<file path="src/rtl/mem_stage.sv">
// Memory-access stage: runs a req/ack data-bus transaction for LOAD/STORE and
// passes every other instruction straight through to write-back.
module mem_stage #(
  parameter logic [4:0]  OP_LOAD  = 5'b00010,
  parameter logic [4:0]  OP_STORE = 5'b00011,
  parameter int unsigned TIMEOUT  = 15
) (
  input  logic        clock,
  input  logic        reset,
  input  logic        stage_en,
  input  logic [15:0] mem_ir,
  input  logic [15:0] reg_C,
  input  logic [15:0] smdr1,
  input  logic        dw,
  output logic [15:0] d_addr,
  output logic [15:0] d_wdata,
  output logic        d_we,
  output logic        d_req,
  input  logic [15:0] d_rdata,
  input  logic        d_ack,
  output logic [15:0] wb_ir,
  output logic [15:0] reg_C1,
  output logic        stall,
  output logic        bus_err
);

  typedef enum logic {IDLE, ACCESS} state_t;

  // Counter value on the last wait edge before the access is abandoned.
  localparam logic [7:0] CNT_LAST = 8'(TIMEOUT - 1);

  state_t      state, state_n;
  logic [7:0]  cnt, cnt_n;
  logic [15:0] ir_lat, ir_lat_n;
  logic [15:0] d_addr_n, d_wdata_n, wb_ir_n, reg_C1_n;
  logic        d_we_n, d_req_n, stall_n, bus_err_n;
  logic        is_load, is_store;

  assign is_load  = (mem_ir[15:11] == OP_LOAD);
  assign is_store = (mem_ir[15:11] == OP_STORE) && dw;

  always_comb begin
    state_n   = state;
    cnt_n     = cnt;
    ir_lat_n  = ir_lat;
    d_addr_n  = d_addr;
    d_wdata_n = d_wdata;
    d_we_n    = d_we;
    d_req_n   = d_req;
    stall_n   = stall;
    bus_err_n = bus_err;
    wb_ir_n   = wb_ir;
    reg_C1_n  = reg_C1;
    case (state)
      IDLE: begin
        if (stage_en) begin
          if (is_load || is_store) begin
            ir_lat_n = mem_ir;
            d_addr_n = reg_C;
            d_we_n   = is_store;
            if (is_store) d_wdata_n = smdr1;
            d_req_n  = 1'b1;
            stall_n  = 1'b1;
            cnt_n    = '0;
            state_n  = ACCESS;
          end else begin
            wb_ir_n  = mem_ir;
            reg_C1_n = reg_C;
          end
        end
      end
      ACCESS: begin
        // Ack is tested first so it wins over a coincident timeout.
        if (d_ack) begin
          d_req_n  = 1'b0;
          d_we_n   = 1'b0;
          stall_n  = 1'b0;
          wb_ir_n  = ir_lat;
          reg_C1_n = d_we ? d_addr : d_rdata;
          state_n  = IDLE;
        end else if (cnt == CNT_LAST) begin
          d_req_n   = 1'b0;
          d_we_n    = 1'b0;
          stall_n   = 1'b0;
          bus_err_n = 1'b1;
          wb_ir_n   = '0;
          state_n   = IDLE;
        end else begin
          cnt_n = cnt + 8'd1;
        end
      end
      default: state_n = IDLE;
    endcase
  end

  always_ff @(posedge clock or posedge reset) begin
    if (reset) begin
      state   <= IDLE;
      cnt     <= '0;
      ir_lat  <= '0;
      d_addr  <= '0;
      d_wdata <= '0;
      d_we    <= 1'b0;
      d_req   <= 1'b0;
      stall   <= 1'b0;
      bus_err <= 1'b0;
      wb_ir   <= '0;
      reg_C1  <= '0;
    end else begin
      state   <= state_n;
      cnt     <= cnt_n;
      ir_lat  <= ir_lat_n;
      d_addr  <= d_addr_n;
      d_wdata <= d_wdata_n;
      d_we    <= d_we_n;
      d_req   <= d_req_n;
      stall   <= stall_n;
      bus_err <= bus_err_n;
      wb_ir   <= wb_ir_n;
      reg_C1  <= reg_C1_n;
    end
  end

endmodule

</file>
<file path="config.mk">
export PLATFORM = asap7
export DESIGN_NAME = mem_stage
export DESIGN_NICKNAME = d
export VERILOG_FILES = /design/src/rtl/mem_stage.sv
export SDC_FILE = /design/constraint.sdc
export NUM_CORES = 1
export LEC_CHECK = 0
export BUFFER_PORTS_ARGS = -buffer_cell BUFx2_ASAP7_75t_R
export CAP_MARGIN = 20
export CORE_AREA = 1 1 12.1 12.3
export CORNER = TC
export DETAILED_ROUTE_END_ITERATION = 10
export DIE_AREA = 0 0 13.1 13.3
export PLACE_DENSITY = 0.93
export SYNTH_ARGS = -nofsm -noshare
export SYNTH_HDL_FRONTEND = slang
export SYNTH_SLANG_ARGS = --single-unit
</file>
<file path="constraint.sdc">
# times in ps, capacitances in fF
create_clock -name clock -period 965 [get_ports clock]
set_clock_uncertainty 20 [all_clocks]
set_input_delay 193 -clock clock [delete_from_list [all_inputs] [get_ports clock]]
set_output_delay 193 -clock clock [all_outputs]
set_load 5 [all_outputs]
</file>
; ---- Word level (Yosys, flattened, before mapping)
; Cells that the tools add are included.
; Widths: inputs -> output; s select.
[word_totals]
reg_bits = 92
in_bits = 69
output_inout_bits = 68
wordCells = 60
[op_classes]
n_addsub = 1
n_eq_ne = 10
muxes = 28
bitwise = 2
n_reduce_logical = 9
[ops]
columns = cell, n
row1 = $mux 16, 8
row2 = $pmux 16 s2, 2
row3 = $mux 8, 4
row4 = $pmux 8 s2, 1
row5 = $reduce_and 3->1, 5
row6 = $ne 2x2->1 const B, 6
row7 = $eq 5x2->1 const B, 2
row8 = $mux 1, 10
row9 = $add 8x1->8 const B, 1
row10 = $eq 8x4->1 const B, 1
row11 = $reduce_and 4->1, 2
row12 = $pmux 1 s2, 3
row13 = $ne 3x2->1 const B, 1
row14 = $not 1->1, 2
row15 = $logic_and 1x1->1, 1
row16 = $logic_or 1x1->1, 1

; ---- Depth between registers and ports, before layout
; Gate-level depths: netlist (run 1).
[logic_depth]
word_depth = 6
depth_mapped = 7
depth_no_buf = 6

; ---- Worst setup path before layout (run 1)
; OpenSTA, ideal clock, no wires.
[synth_path]
kind = input -> register
startpoint = in mem_ir[12]
endpoint = reg reg_C1[0]
setup_time_ps = 25.3
arrival_time_ps = 373.0
required_ps = 919.7
setup_slack_ps = 546.7
path_stages = 7
n_path_buf = 2
path_cell_list = INVx1 > OR4x1 > OA211x2 > BUFx2 > BUFx2 > OR3x1 > OAI21x1
[synth_between]
elab_chain_cells = 5
word_cells_on_any_way = 6
cone_classes = eq/ne: 3 / reduce/logical: 3
[synth_lines]
columns = item, line
row1 = "start, declared", 11  ; input logic [15:0] mem_ir,
row2 = $eq 5x2->1, 40  ; assign is_store = (mem_ir[15:11] == OP_STORE) && dw;
row3 = $logic_and 1x1->1, 40
row4 = $logic_or 1x1->1 (*), 57  ; if (is_load || is_store) begin
row5 = $ne 2x2->1 (no source line) (*), n/a
row6 = $reduce_and 3->1 (no source line) (*), n/a
row7 = "end signal, assigned", 120  ; reg_C1 <= reg_C1_n;
row8 = "end, declared", 22  ; output logic [15:0] reg_C1,
; Mark *: on every way between the ends. The rest lies on a longest branch, timed or not.
; A chain may end at the register's enable or synchronous reset.

; ---- Final worst setup path (run 1)
[layout_path]
startpoint = reg state
endpoint = reg cnt[6]
[layout_between]
elab_chain_cells = 3
word_cells_on_any_way = 7
cone_classes = eq/ne: 4 / mux: 1 / bitwise: 1 / reduce/logical: 1
[layout_lines]
columns = item, line
row1 = "start, declared", 32  ; state_t state, state_n;
row2 = "start signal, assigned", 110  ; state <= state_n;
row3 = $not 1->1 (no source line), n/a
row4 = $ne 2x2->1 (no source line), n/a
row5 = $reduce_and 4->1 (no source line), n/a
row6 = "end signal, assigned", 111  ; cnt <= cnt_n;
row7 = "end, declared", 33  ; logic [7:0] cnt, cnt_n;
; Parallel ways exist; a longest one is shown, timed or not.

==> results.sh, run 1 <==
export IMPL_status="completed"
export IMPL_dieArea_um2=174
export IMPL_avgSynthCellArea_um2=0.138
export IMPL_synth_comb_area_leader="compound AO/OA/AOI/OAI gates"
export IMPL_syn_instance_count=514
export IMPL_drv_cap=0
export IMPL_hold_depth=1
export IMPL_maxSlewHeadroom=0.478
export IMPL_grt_pass1_wl_um=2470
export IMPL_drt_initial_drc_count=106
export IMPL_grt_ovfl_total=0
export IMPL_crit_path_start_kind="flop"
export IMPL_crit_required_ps=993
export IMPL_hold_violations=0
export IMPL_ctsLongestPathBuffers=2
export IMPL_core_area_um2=123
export IMPL_layout_commonest_cell="BUFx2"
export IMPL_clk_pin_slew_ps=27
export IMPL_io_pins=137
export IMPL_fp_dieW_um=13.1
export IMPL_worstSetupPathType="flop to flop"
export IMPL_synth_adder_area_share=0
export IMPL_synth_cell_type_count=30
export IMPL_critPathCaptureType="flop"
export IMPL_nets=790
export IMPL_reg2reg_to="cnt[6]$_DFFE_PP0P_"
export IMPL_cts_hold_buf=0
export IMPL_holdCritPathClass="flop to flop"
export IMPL_drcViolationCount=0
export IMPL_drt_total_wl_um=1550
export IMPL_fmax_ghz=1.90
export IMPL_grt_pass1_vias=5210
export IMPL_wl_per_cell_um=1.91
export IMPL_syn_to_final_growth_pct=21.8
export IMPL_tns_ps=0
export IMPL_yosys_warnings=1
export IMPL_fillers=627
export IMPL_gp_congestion=0.605
export IMPL_reg2reg_slack_ps=438
export IMPL_cp_max_fo=39
export IMPL_grt_usage=0.109
export IMPL_worstRegToRegCells=6
export IMPL_clock_latency_ps=65
export IMPL_rows=41
export IMPL_min_to="bus_err$_DFFE_PP0P_"
export IMPL_synth_simple_area_share=0.141
export IMPL_r2r_start="state$_DFF_PP0_"
export IMPL_async_flop_share=1.00
export IMPL_start_util=0.581
export IMPL_vias=5603
export IMPL_period_share=0.546
export IMPL_utilization=0.708
export IMPL_synth_xor_area_frac=0
export IMPL_drtAntennaViolNets=0
export IMPL_final_min_clock_period_ps=527
export IMPL_layout_drive_gt1_share=0.352
export IMPL_hpwl_um=1160
export IMPL_viasPerCell=6.94
export IMPL_min_from="bus_err$_DFFE_PP0P_"
export IMPL_mostFrequentLayoutCells="BUFx2, INVx1, DFFASRHQNx1, TIEHIx1, OA21x2"
export IMPL_drtPass1Iterations=3
export IMPL_grt_start_max_net_pins=56
export IMPL_startpoint="state$_DFF_PP0_"
export IMPL_arrival_ps=554
export IMPL_cts_tree="built"
export IMPL_ys_ff_latch=92
export IMPL_postCtsSetupBuffers=0
export IMPL_leakage_uw=0.0561
export IMPL_wl_m4_um=223
export IMPL_hold_ws_ps=34.4
export IMPL_cts_buffers=9
export IMPL_yosysSeqAreaShare=0.490
export IMPL_slew_viol_final=0
export IMPL_routed_wl_m3_um=745
export IMPL_tightest_slew_ps=167
export IMPL_power_density_mw_per_mm2=3900
export IMPL_htree_num_levels=3
export IMPL_die_h_um=13.3
export IMPL_ir_drop_uv=1920
export IMPL_netlist_area_um2=71.2
export IMPL_cts_root_buffer="BUFx4"
export IMPL_rsz0062_at_grt="no"
export IMPL_antenna_cells=0
export IMPL_drt_m2_wl_um=461
export IMPL_synth_compound_area_frac=0.268
export IMPL_io_buffers=136
export IMPL_cts_sinks=92
export IMPL_cts_resized=0
export IMPL_setup_viol=0
export IMPL_ys_flop_type="DFFASRHQNx1"
[power by group]
| group | total (uW) | internal, uW | switching, uW | leakage [uW] |
|---|---|---|---|---|
| clock | 66.3 | 28.8 | 37.5 | 0.00208 |
| sequential | 144 | 126 | 17.8 | 0.0163 |
| combinational | 128 | 55.6 | 72.5 | 0.0378 |
| total | 338 | 210 | 128 | 0.0561 |
[sequential cells by signal (all words and copies together) (netlist names)]
name,cells
stall,1
ir_lat,16
state,1
bus_err,1
wb_ir,16
cnt,8
d_we,1
d_wdata,16
d_addr,16
reg_C1,16
[logic make-up (layout without fill, tap and decap cells)]
| family | after synthesis | count (layout) |
|---|---|---|
| buf+inv | 131 | 251 |
| flops | 92 | 92 |
| other cells | 1 | 92 |
| simple gates | 109 | 109 |
| compound gates | 181 | 181 |
[worst max path at each step]
| stage | to | slack, ps |
|---|---|---|
| after detailed placement | cnt[4]$_DFFE_PP0P_ | 439 |
| after floorplan | bus_err$_DFFE_PP0P_ | 509 |
| after global placement | cnt[4]$_DFFE_PP0P_ | 446 |
| after CTS | cnt[6]$_DFFE_PP0P_ | 454 |
| after global routing | cnt[6]$_DFFE_PP0P_ | 425 |
| final | cnt[6]$_DFFE_PP0P_ | 438 |
[metal layers]
metal  vias to the layer above  share of wire  global-route usage
M6                           0              0                   0
M7                           -              0                   0
M4                         121           0.14              0.0304
M3                         537           0.48               0.210
M2                        2937           0.30               0.245
M5                           0          0.074              0.0588
M1                        2008              -                   -
[critical path: stages (launching register included)]
cell and delay, ps:
DFFASRHQNx1 112, BUFx3 74, OA211x2 92, NAND2x1 55, BUFx3 69, AND2x4 37
AO221x1 29
[layout make-up]
| class | instances | area, um2 | area share |
|---|---|---|---|
| timing repair buffer | 141 | 10.4 | 0.119 |
| tap | 82 | 2.39 | 0.0276 |
| tie | 92 | 4.02 | 0.0464 |
| multi-input combinational | 290 | 29.1 | 0.336 |
| sequential | 92 | 34.9 | 0.402 |
| inverter | 95 | 4.26 | 0.0491 |
| clock buffer | 13 | 1.47 | 0.0170 |
| clock inverter | 2 | 0.204 | 0.00235 |
[Yosys cell counts (3+ instances only)]
master       instances  area, um2
OA21x2              64       6.53
OR3x1               36       3.15
NAND2x1             34       2.97
INVx1               93       4.07
BUFx3                3      0.262
AO21x1              52       4.55
OA211x2             20       2.33
NOR2x1              22       1.92
AO22x1              17       2.23
DFFASRHQNx1         92       34.9
BUFx2               29       2.11
AND2x2               3      0.262
OAI21x1             24       2.80
[per-stage QoR]
step	area (um2)	setup WS (ps)	instances	power (uW)
2_1_floorplan	75.2	509	605	244
5_1_grt	86.7	425	807	348
4_1_cts	86.7	454	807	338
3_5_place_dp	85.0	439	792	274
3_3_place_gp	85.0	446	792	271
6_report	86.7	438	807	338
Power figures use the tool's default switching activity.
==> inputs of run 2 (changes only) <==
--- a/config.mk
+++ b/config.mk
@@ -7,11 +7,11 @@
 export LEC_CHECK = 0
 export BUFFER_PORTS_ARGS = -buffer_cell BUFx2_ASAP7_75t_R
 export CAP_MARGIN = 20
-export CORE_AREA = 1 1 12.1 12.3
+export CORE_AREA = 1 1 13.2 13.4
 export CORNER = TC
 export DETAILED_ROUTE_END_ITERATION = 10
-export DIE_AREA = 0 0 13.1 13.3
-export PLACE_DENSITY = 0.93
+export DIE_AREA = 0 0 14.2 14.4
+export PLACE_DENSITY = 0.83
 export SYNTH_ARGS = -nofsm -noshare
 export SYNTH_HDL_FRONTEND = slang
 export SYNTH_SLANG_ARGS = --single-unit
==> constraint.sdc (replaced) <==
# times in ps, capacitances in fF
create_clock -name clock -period 430 [get_ports clock]
set_clock_uncertainty 20 [all_clocks]
set_input_delay 86 -clock clock [delete_from_list [all_inputs] [get_ports clock]]
set_output_delay 86 -clock clock [all_outputs]
set_load 5 [all_outputs]
==> results.sh, run 2 (same netlist as run 1, synthesis figures left out) <==
export IMPL_cts_buffers=9
export IMPL_die_h_um=14.4
export IMPL_r2r_start="state$_DFF_PP0_"
export IMPL_vias=5461
export IMPL_clk_pin_slew_ps=28
export IMPL_arrival_ps=396
export IMPL_startpoint="state$_DFF_PP0_"
export IMPL_min_to="d_wdata[7]$_DFFE_PP0P_"
export IMPL_power_density_mw_per_mm2=8630
export IMPL_fmax_ghz=2.71
export IMPL_tightest_slew_ps=167
export IMPL_routed_wl_m3_um=759
export IMPL_cts_root_buffer="BUFx4"
export IMPL_drtPass1Iterations=4
export IMPL_cp_slowest_cell="DFFASRHQNx1"
export IMPL_start_util=0.482
export IMPL_crit_chain="OA211x2 -> NAND2x1 -> BUFx3 -> OA21x2"
export IMPL_maxSlewHeadroom=0.477
export IMPL_ctsLongestPathBuffers=2
export IMPL_holdCritPathClass="input pin to flop"
export IMPL_drtAntennaViolNets=0
export IMPL_drt_total_wl_um=1530
export IMPL_crit_family="compound AO/OA/AOI/OAI gates"
export IMPL_layout_commonest_cell="BUFx2"
export IMPL_min_from="smdr1[7]"
export IMPL_io_pins=137
export IMPL_worstRegToRegCells=4
export IMPL_hold_depth=2
export IMPL_hpwl_um=1180
export IMPL_leakage_uw=0.0570
export IMPL_wl_per_cell_um=1.87
export IMPL_gp_congestion=0.605
export IMPL_period_share=0.857
export IMPL_crit_required_ps=458
export IMPL_final_min_clock_period_ps=368
export IMPL_dieArea_um2=204
export IMPL_drv_cap=0
export IMPL_critPathCaptureType="flop"
export IMPL_cts_hold_buf=0
export IMPL_dpl_cell_area_um2=85.8
export IMPL_viasPerCell=6.65
export IMPL_grt_usage=0.0935
export IMPL_antenna_cells=0
export IMPL_syn_to_final_growth_pct=22.8
export IMPL_cpPeakStageDelay_ps=101
export IMPL_reg2reg_to="ir_lat[7]$_DFFE_PP0P_"
export IMPL_totalPowerFinal_uw=754
export IMPL_ir_drop_uv=2580
export IMPL_drcViolationCount=0
export IMPL_reg2reg_slack_ps=62
export IMPL_cp_max_fo=19
export IMPL_cts_resized=0
export IMPL_layout_drive_gt1_share=0.357
export IMPL_hold_ws_ps=18.1
export IMPL_postCtsSetupBuffers=0
export IMPL_final_area_um2=87.4
export IMPL_grt_pass1_wl_um=2470
export IMPL_slew_viol_final=0
export IMPL_drt_m2_wl_um=496
export IMPL_crit_path_start_kind="flop"
export IMPL_setup_viol=0
export IMPL_status="completed"
export IMPL_drt_initial_drc_count=104
export IMPL_fin_ws_ps=61.6
export IMPL_mostFrequentLayoutCells="BUFx2, INVx1, DFFASRHQNx1, TIEHIx1, OA21x2"
export IMPL_rows=45
export IMPL_path_buf_inv=1
export IMPL_clock_latency_ps=65
export IMPL_rsz0062_at_grt="no"
export IMPL_grt_pass1_vias=5221
export IMPL_worstSetupPathType="flop to flop"
export IMPL_cts_tree="built"
export IMPL_htree_num_levels=3
export IMPL_cts_sinks=92
export IMPL_fp_dieW_um=14.2
export IMPL_wl_m4_um=162
export IMPL_grt_start_max_net_pins=50
export IMPL_place_ws_ps=71.1
export IMPL_grt_ovfl_total=0
export IMPL_io_buffers=136
export IMPL_nets=795
export IMPL_hold_violations=0
export IMPL_tns_ps=0
export IMPL_core_area_um2=148
==> run 2: cell count changes in the layout (fill, tap and decap cells not counted) <==
cell / change
BUFx8: +2
INVx4: +2
INVx5: -2
BUFx10: -2
BUFx6f: +1
BUFx3: +4
INVx3: +1
==> run 2: worst max-delay path by stage <==
stage | endpoint | slack [ps] | cells past startpoint
finish | ir_lat[7]$_DFFE_PP0P_ | 62 | 4
global route | wb_ir[14]$_DFFE_PP0P_ | 55 | 5
CTS | ir_lat[7]$_DFFE_PP0P_ | 67 | 4
detailed placement | ir_lat[8]$_DFFE_PP0P_ | 71 | 4
global placement | d_wdata[11]$_DFFE_PP0P_ | 76 | 6
floorplan | bus_err$_DFFE_PP0P_ | 81 | 1
==> run 2: area by class of cell <==
cell class / instances / area, um2
multi-input combinational: 290 / 29.1
timing repair buffer: 146 / 10.8
tap: 90 / 2.62
fill: 759 / 60.2
inverter: 95 / 4.26
clock buffer: 13 / 1.41
sequential: 92 / 34.9
tie: 92 / 4.02
clock inverter: 3 / 0.248
==> run 2: worst register-to-register path: stages (launching register included) <==
cell and delay (ps):
DFFASRHQNx1 101, OA211x2 90, NAND2x1 56, BUFx3 50, OA21x2 35
==> run 2: through the flow <==
stage / std cells / util
2_1_floorplan: 605 / -
3_3_place_gp: 805 / 0.581
3_5_place_dp: 805 / 0.581
4_1_cts: 821 / 0.592
5_1_grt: 821 / 0.592
6_report: 821 / 0.592
==> run 2: per-layer routing <==
| layer | track usage | vias up | part of all wire |
|---|---|---|---|
| M1 | - | 2019 | - |
| M2 | 0.201 | 2899 | 0.32 |
| M3 | 0.187 | 426 | 0.50 |
| M4 | 0.0247 | 117 | 0.11 |
| M5 | 0.0473 | 0 | 0.075 |
| M6 | 0 | 0 | 0 |
| M7 | 0 | - | 0 |
==> run 2: power breakdown <==
part | switching, uW | leakage, uW | internal [uW]
logic | 161 | 0.0388 | 126
clock network | 83.3 | 0.00197 | 60.9
registers | 40.3 | 0.0163 | 283
total | 285 | 0.0570 | 469
==> inputs of run 3 (changes only) <==
--- a/config.mk
+++ b/config.mk
@@ -7,11 +7,11 @@
 export LEC_CHECK = 0
 export BUFFER_PORTS_ARGS = -buffer_cell BUFx2_ASAP7_75t_R
 export CAP_MARGIN = 20
-export CORE_AREA = 1 1 13.2 13.4
+export CORE_AREA = 1 1 12.5 12.7
 export CORNER = TC
 export DETAILED_ROUTE_END_ITERATION = 10
-export DIE_AREA = 0 0 14.2 14.4
-export PLACE_DENSITY = 0.83
+export DIE_AREA = 0 0 13.5 13.7
+export PLACE_DENSITY = 0.88
 export SYNTH_ARGS = -nofsm -noshare
 export SYNTH_HDL_FRONTEND = slang
 export SYNTH_SLANG_ARGS = --single-unit
==> constraint.sdc (replaced) <==
# times in ps, capacitances in fF
create_clock -name clock -period 340 [get_ports clock]
set_clock_uncertainty 20 [all_clocks]
set_input_delay 68 -clock clock [delete_from_list [all_inputs] [get_ports clock]]
set_output_delay 68 -clock clock [all_outputs]
set_load 5 [all_outputs]
==> results.sh, run 3 (same netlist as run 1, synthesis figures left out) <==
export IMPL_grt_usage=0.102
export IMPL_hpwl_um=1160
export IMPL_fin_ws_ps=10.6
export IMPL_maxSlewHeadroom=0.518
export IMPL_cts_resized=0
export IMPL_clk_pin_slew_ps=27
export IMPL_layout_drive_gt1_share=0.374
export IMPL_io_buffers=136
export IMPL_die_h_um=13.7
export IMPL_viasPerCell=6.64
export IMPL_wl_per_cell_um=1.85
export IMPL_cts_root_buffer="BUFx4"
export IMPL_worstSetupPathType="flop to primary output"
export IMPL_grt_ovfl_total=0
export IMPL_cp_max_fo=33
export IMPL_cts_sinks=92
export IMPL_fillers=692
export IMPL_p_clk_frac=0.184
export IMPL_grt_pass1_wl_um=2460
export IMPL_status="completed"
export IMPL_final_min_clock_period_ps=329
export IMPL_ir_drop_uv=3720
export IMPL_p_switching_uw=356
export IMPL_nets=818
export IMPL_syn_to_final_growth_pct=25.2
export IMPL_arrival_ps=241
export IMPL_cts_buffers=9
export IMPL_p_int_uw=602
export IMPL_rows=43
export IMPL_tns_ps=0
export IMPL_fmax_ghz=3.04
export IMPL_tightest_slew_ps=154
export IMPL_hold_violations=0
export IMPL_core_area_um2=133
export IMPL_crit_required_ps=252
export IMPL_dieArea_um2=185
export IMPL_hold_ws_ps=3.19
export IMPL_clock_latency_ps=64
export IMPL_drcViolationCount=0
export IMPL_final_cells=837
export IMPL_dp_cells=807
export IMPL_comb_power_share=0.398
export IMPL_place_ws_ps=25.9
export IMPL_io_pins=137
export IMPL_ctsLongestPathBuffers=2
export IMPL_holdCritPathClass="input pin to flop"
export IMPL_crit_path_start_kind="flop"
export IMPL_drt_initial_drc_count=119
export IMPL_grt_start_max_net_pins=59
export IMPL_power_share_sequential=0.418
export IMPL_fp_dieW_um=13.5
export IMPL_grt_pass1_vias=5205
export IMPL_mostFrequentLayoutCells="BUFx2, INVx1, DFFASRHQNx1, TIEHIx1, OA21x2"
export IMPL_start_util=0.536
export IMPL_antenna_cells=0
export IMPL_leakage_uw=0.0594
export IMPL_drv_cap=0
export IMPL_drt_total_wl_um=1550
export IMPL_drtPass1Iterations=3
export IMPL_gp_congestion=0.587
export IMPL_critPathCaptureType="primary output"
export IMPL_slew_viol_final=0
export IMPL_cts_tree="built"
export IMPL_setup_viol=0
export IMPL_layout_commonest_cell="BUFx2"
export IMPL_htree_num_levels=3
export IMPL_vias=5558
export IMPL_rsz0062_at_grt="no"
export IMPL_period_share=0.969
export IMPL_drtAntennaViolNets=0
export IMPL_p_sw_frac=0.371
export IMPL_power_density_mw_per_mm2=10700
-- run 3: cell count changes in the layout (fill, tap and decap cells not counted) --
cell	change
BUFx3	+3
BUFx8	-2
BUFx6f	+2
INVx3	-1
BUFx10	+3
INVx4	-1
BUFx2	+16
-- run 3: cell type report --
cell class / count / area [um2] / share of cell area
clock inverters: 1 / 0.0875 / 0.000982
repair buffers: 169 / 12.8 / 0.144
well taps: 86 / 2.51 / 0.0281
clock buffers: 12 / 1.40 / 0.0157
flip-flops and latches: 92 / 34.9 / 0.391
tie cells: 92 / 4.02 / 0.0451
inverters: 95 / 4.26 / 0.0478
multi-input cells: 290 / 29.1 / 0.327
-- run 3: timing repair --
action                                 in CTS  in global routing
setup buffers                               0                  0
endpoints found under the hold margin       0                 19
hold buffers                                0                 17
-- run 3: critical path: stages (launching register included) --
cell	delay, ps
DFFASRHQNx1	66
BUFx3	53
INVx1	17
BUFx2	31
-- run 3: per-stage QoR --
stage / util / power, uW / area [um2]
after global routing: 0.671 / 988 / 89.1
after CTS: 0.661 / 957 / 87.9
final: 0.671 / 958 / 89.1
after global placement: 0.650 / 780 / 86.4
after floorplan: - / 693 / 75.2
after detailed placement: 0.650 / 786 / 86.4
-- run 3: per-layer routing --
| layer | vias to the layer above | global-route usage | wire length (um) |
|---|---|---|---|
| M1 | 2062 | - | - |
| M2 | 2951 | 0.220 | 496 |
| M3 | 433 | 0.208 | 788 |
| M4 | 112 | 0.0181 | 153 |
| M5 | 0 | 0.0569 | 112 |
| M6 | 0 | 0 | 0 |
| M7 | - | 0 | 0 |
-- run 3: worst paths after layout --
| kind | from | to | slack [ps] | cells past startpoint |
|---|---|---|---|---|
| setup / recovery | d_we$_DFFE_PP0P_ | d_we | 11 | 3 |
| hold / removal | mem_ir[5] | ir_lat[5]$_DFFE_PP0P_ | 3 | 2 |
| setup reg to reg | state$_DFF_PP0_ | wb_ir[6]$_DFFE_PP0P_ | 15 | 5 |
| hold reg to reg | ir_lat[12]$_DFFE_PP0P_ | ir_lat[12]$_DFFE_PP0P_ | 36 | 1 |
| max in group asynchronous | reset | d_wdata[15]$_DFFE_PP0P_ | 177 | 4 |
| min in group asynchronous | reset | wb_ir[9]$_DFFE_PP0P_ | 16 | 3 |
-- run 3: power groups by stage --
stage          clock [uW]  sequential, uW  combinational [uW]
6_report              176             401                 381
4_1_cts               178             401                 378
3_5_place_dp            0             409                 377
5_1_grt               187             405                 396
3_3_place_gp            0             408                 372
2_1_floorplan           0             407                 287
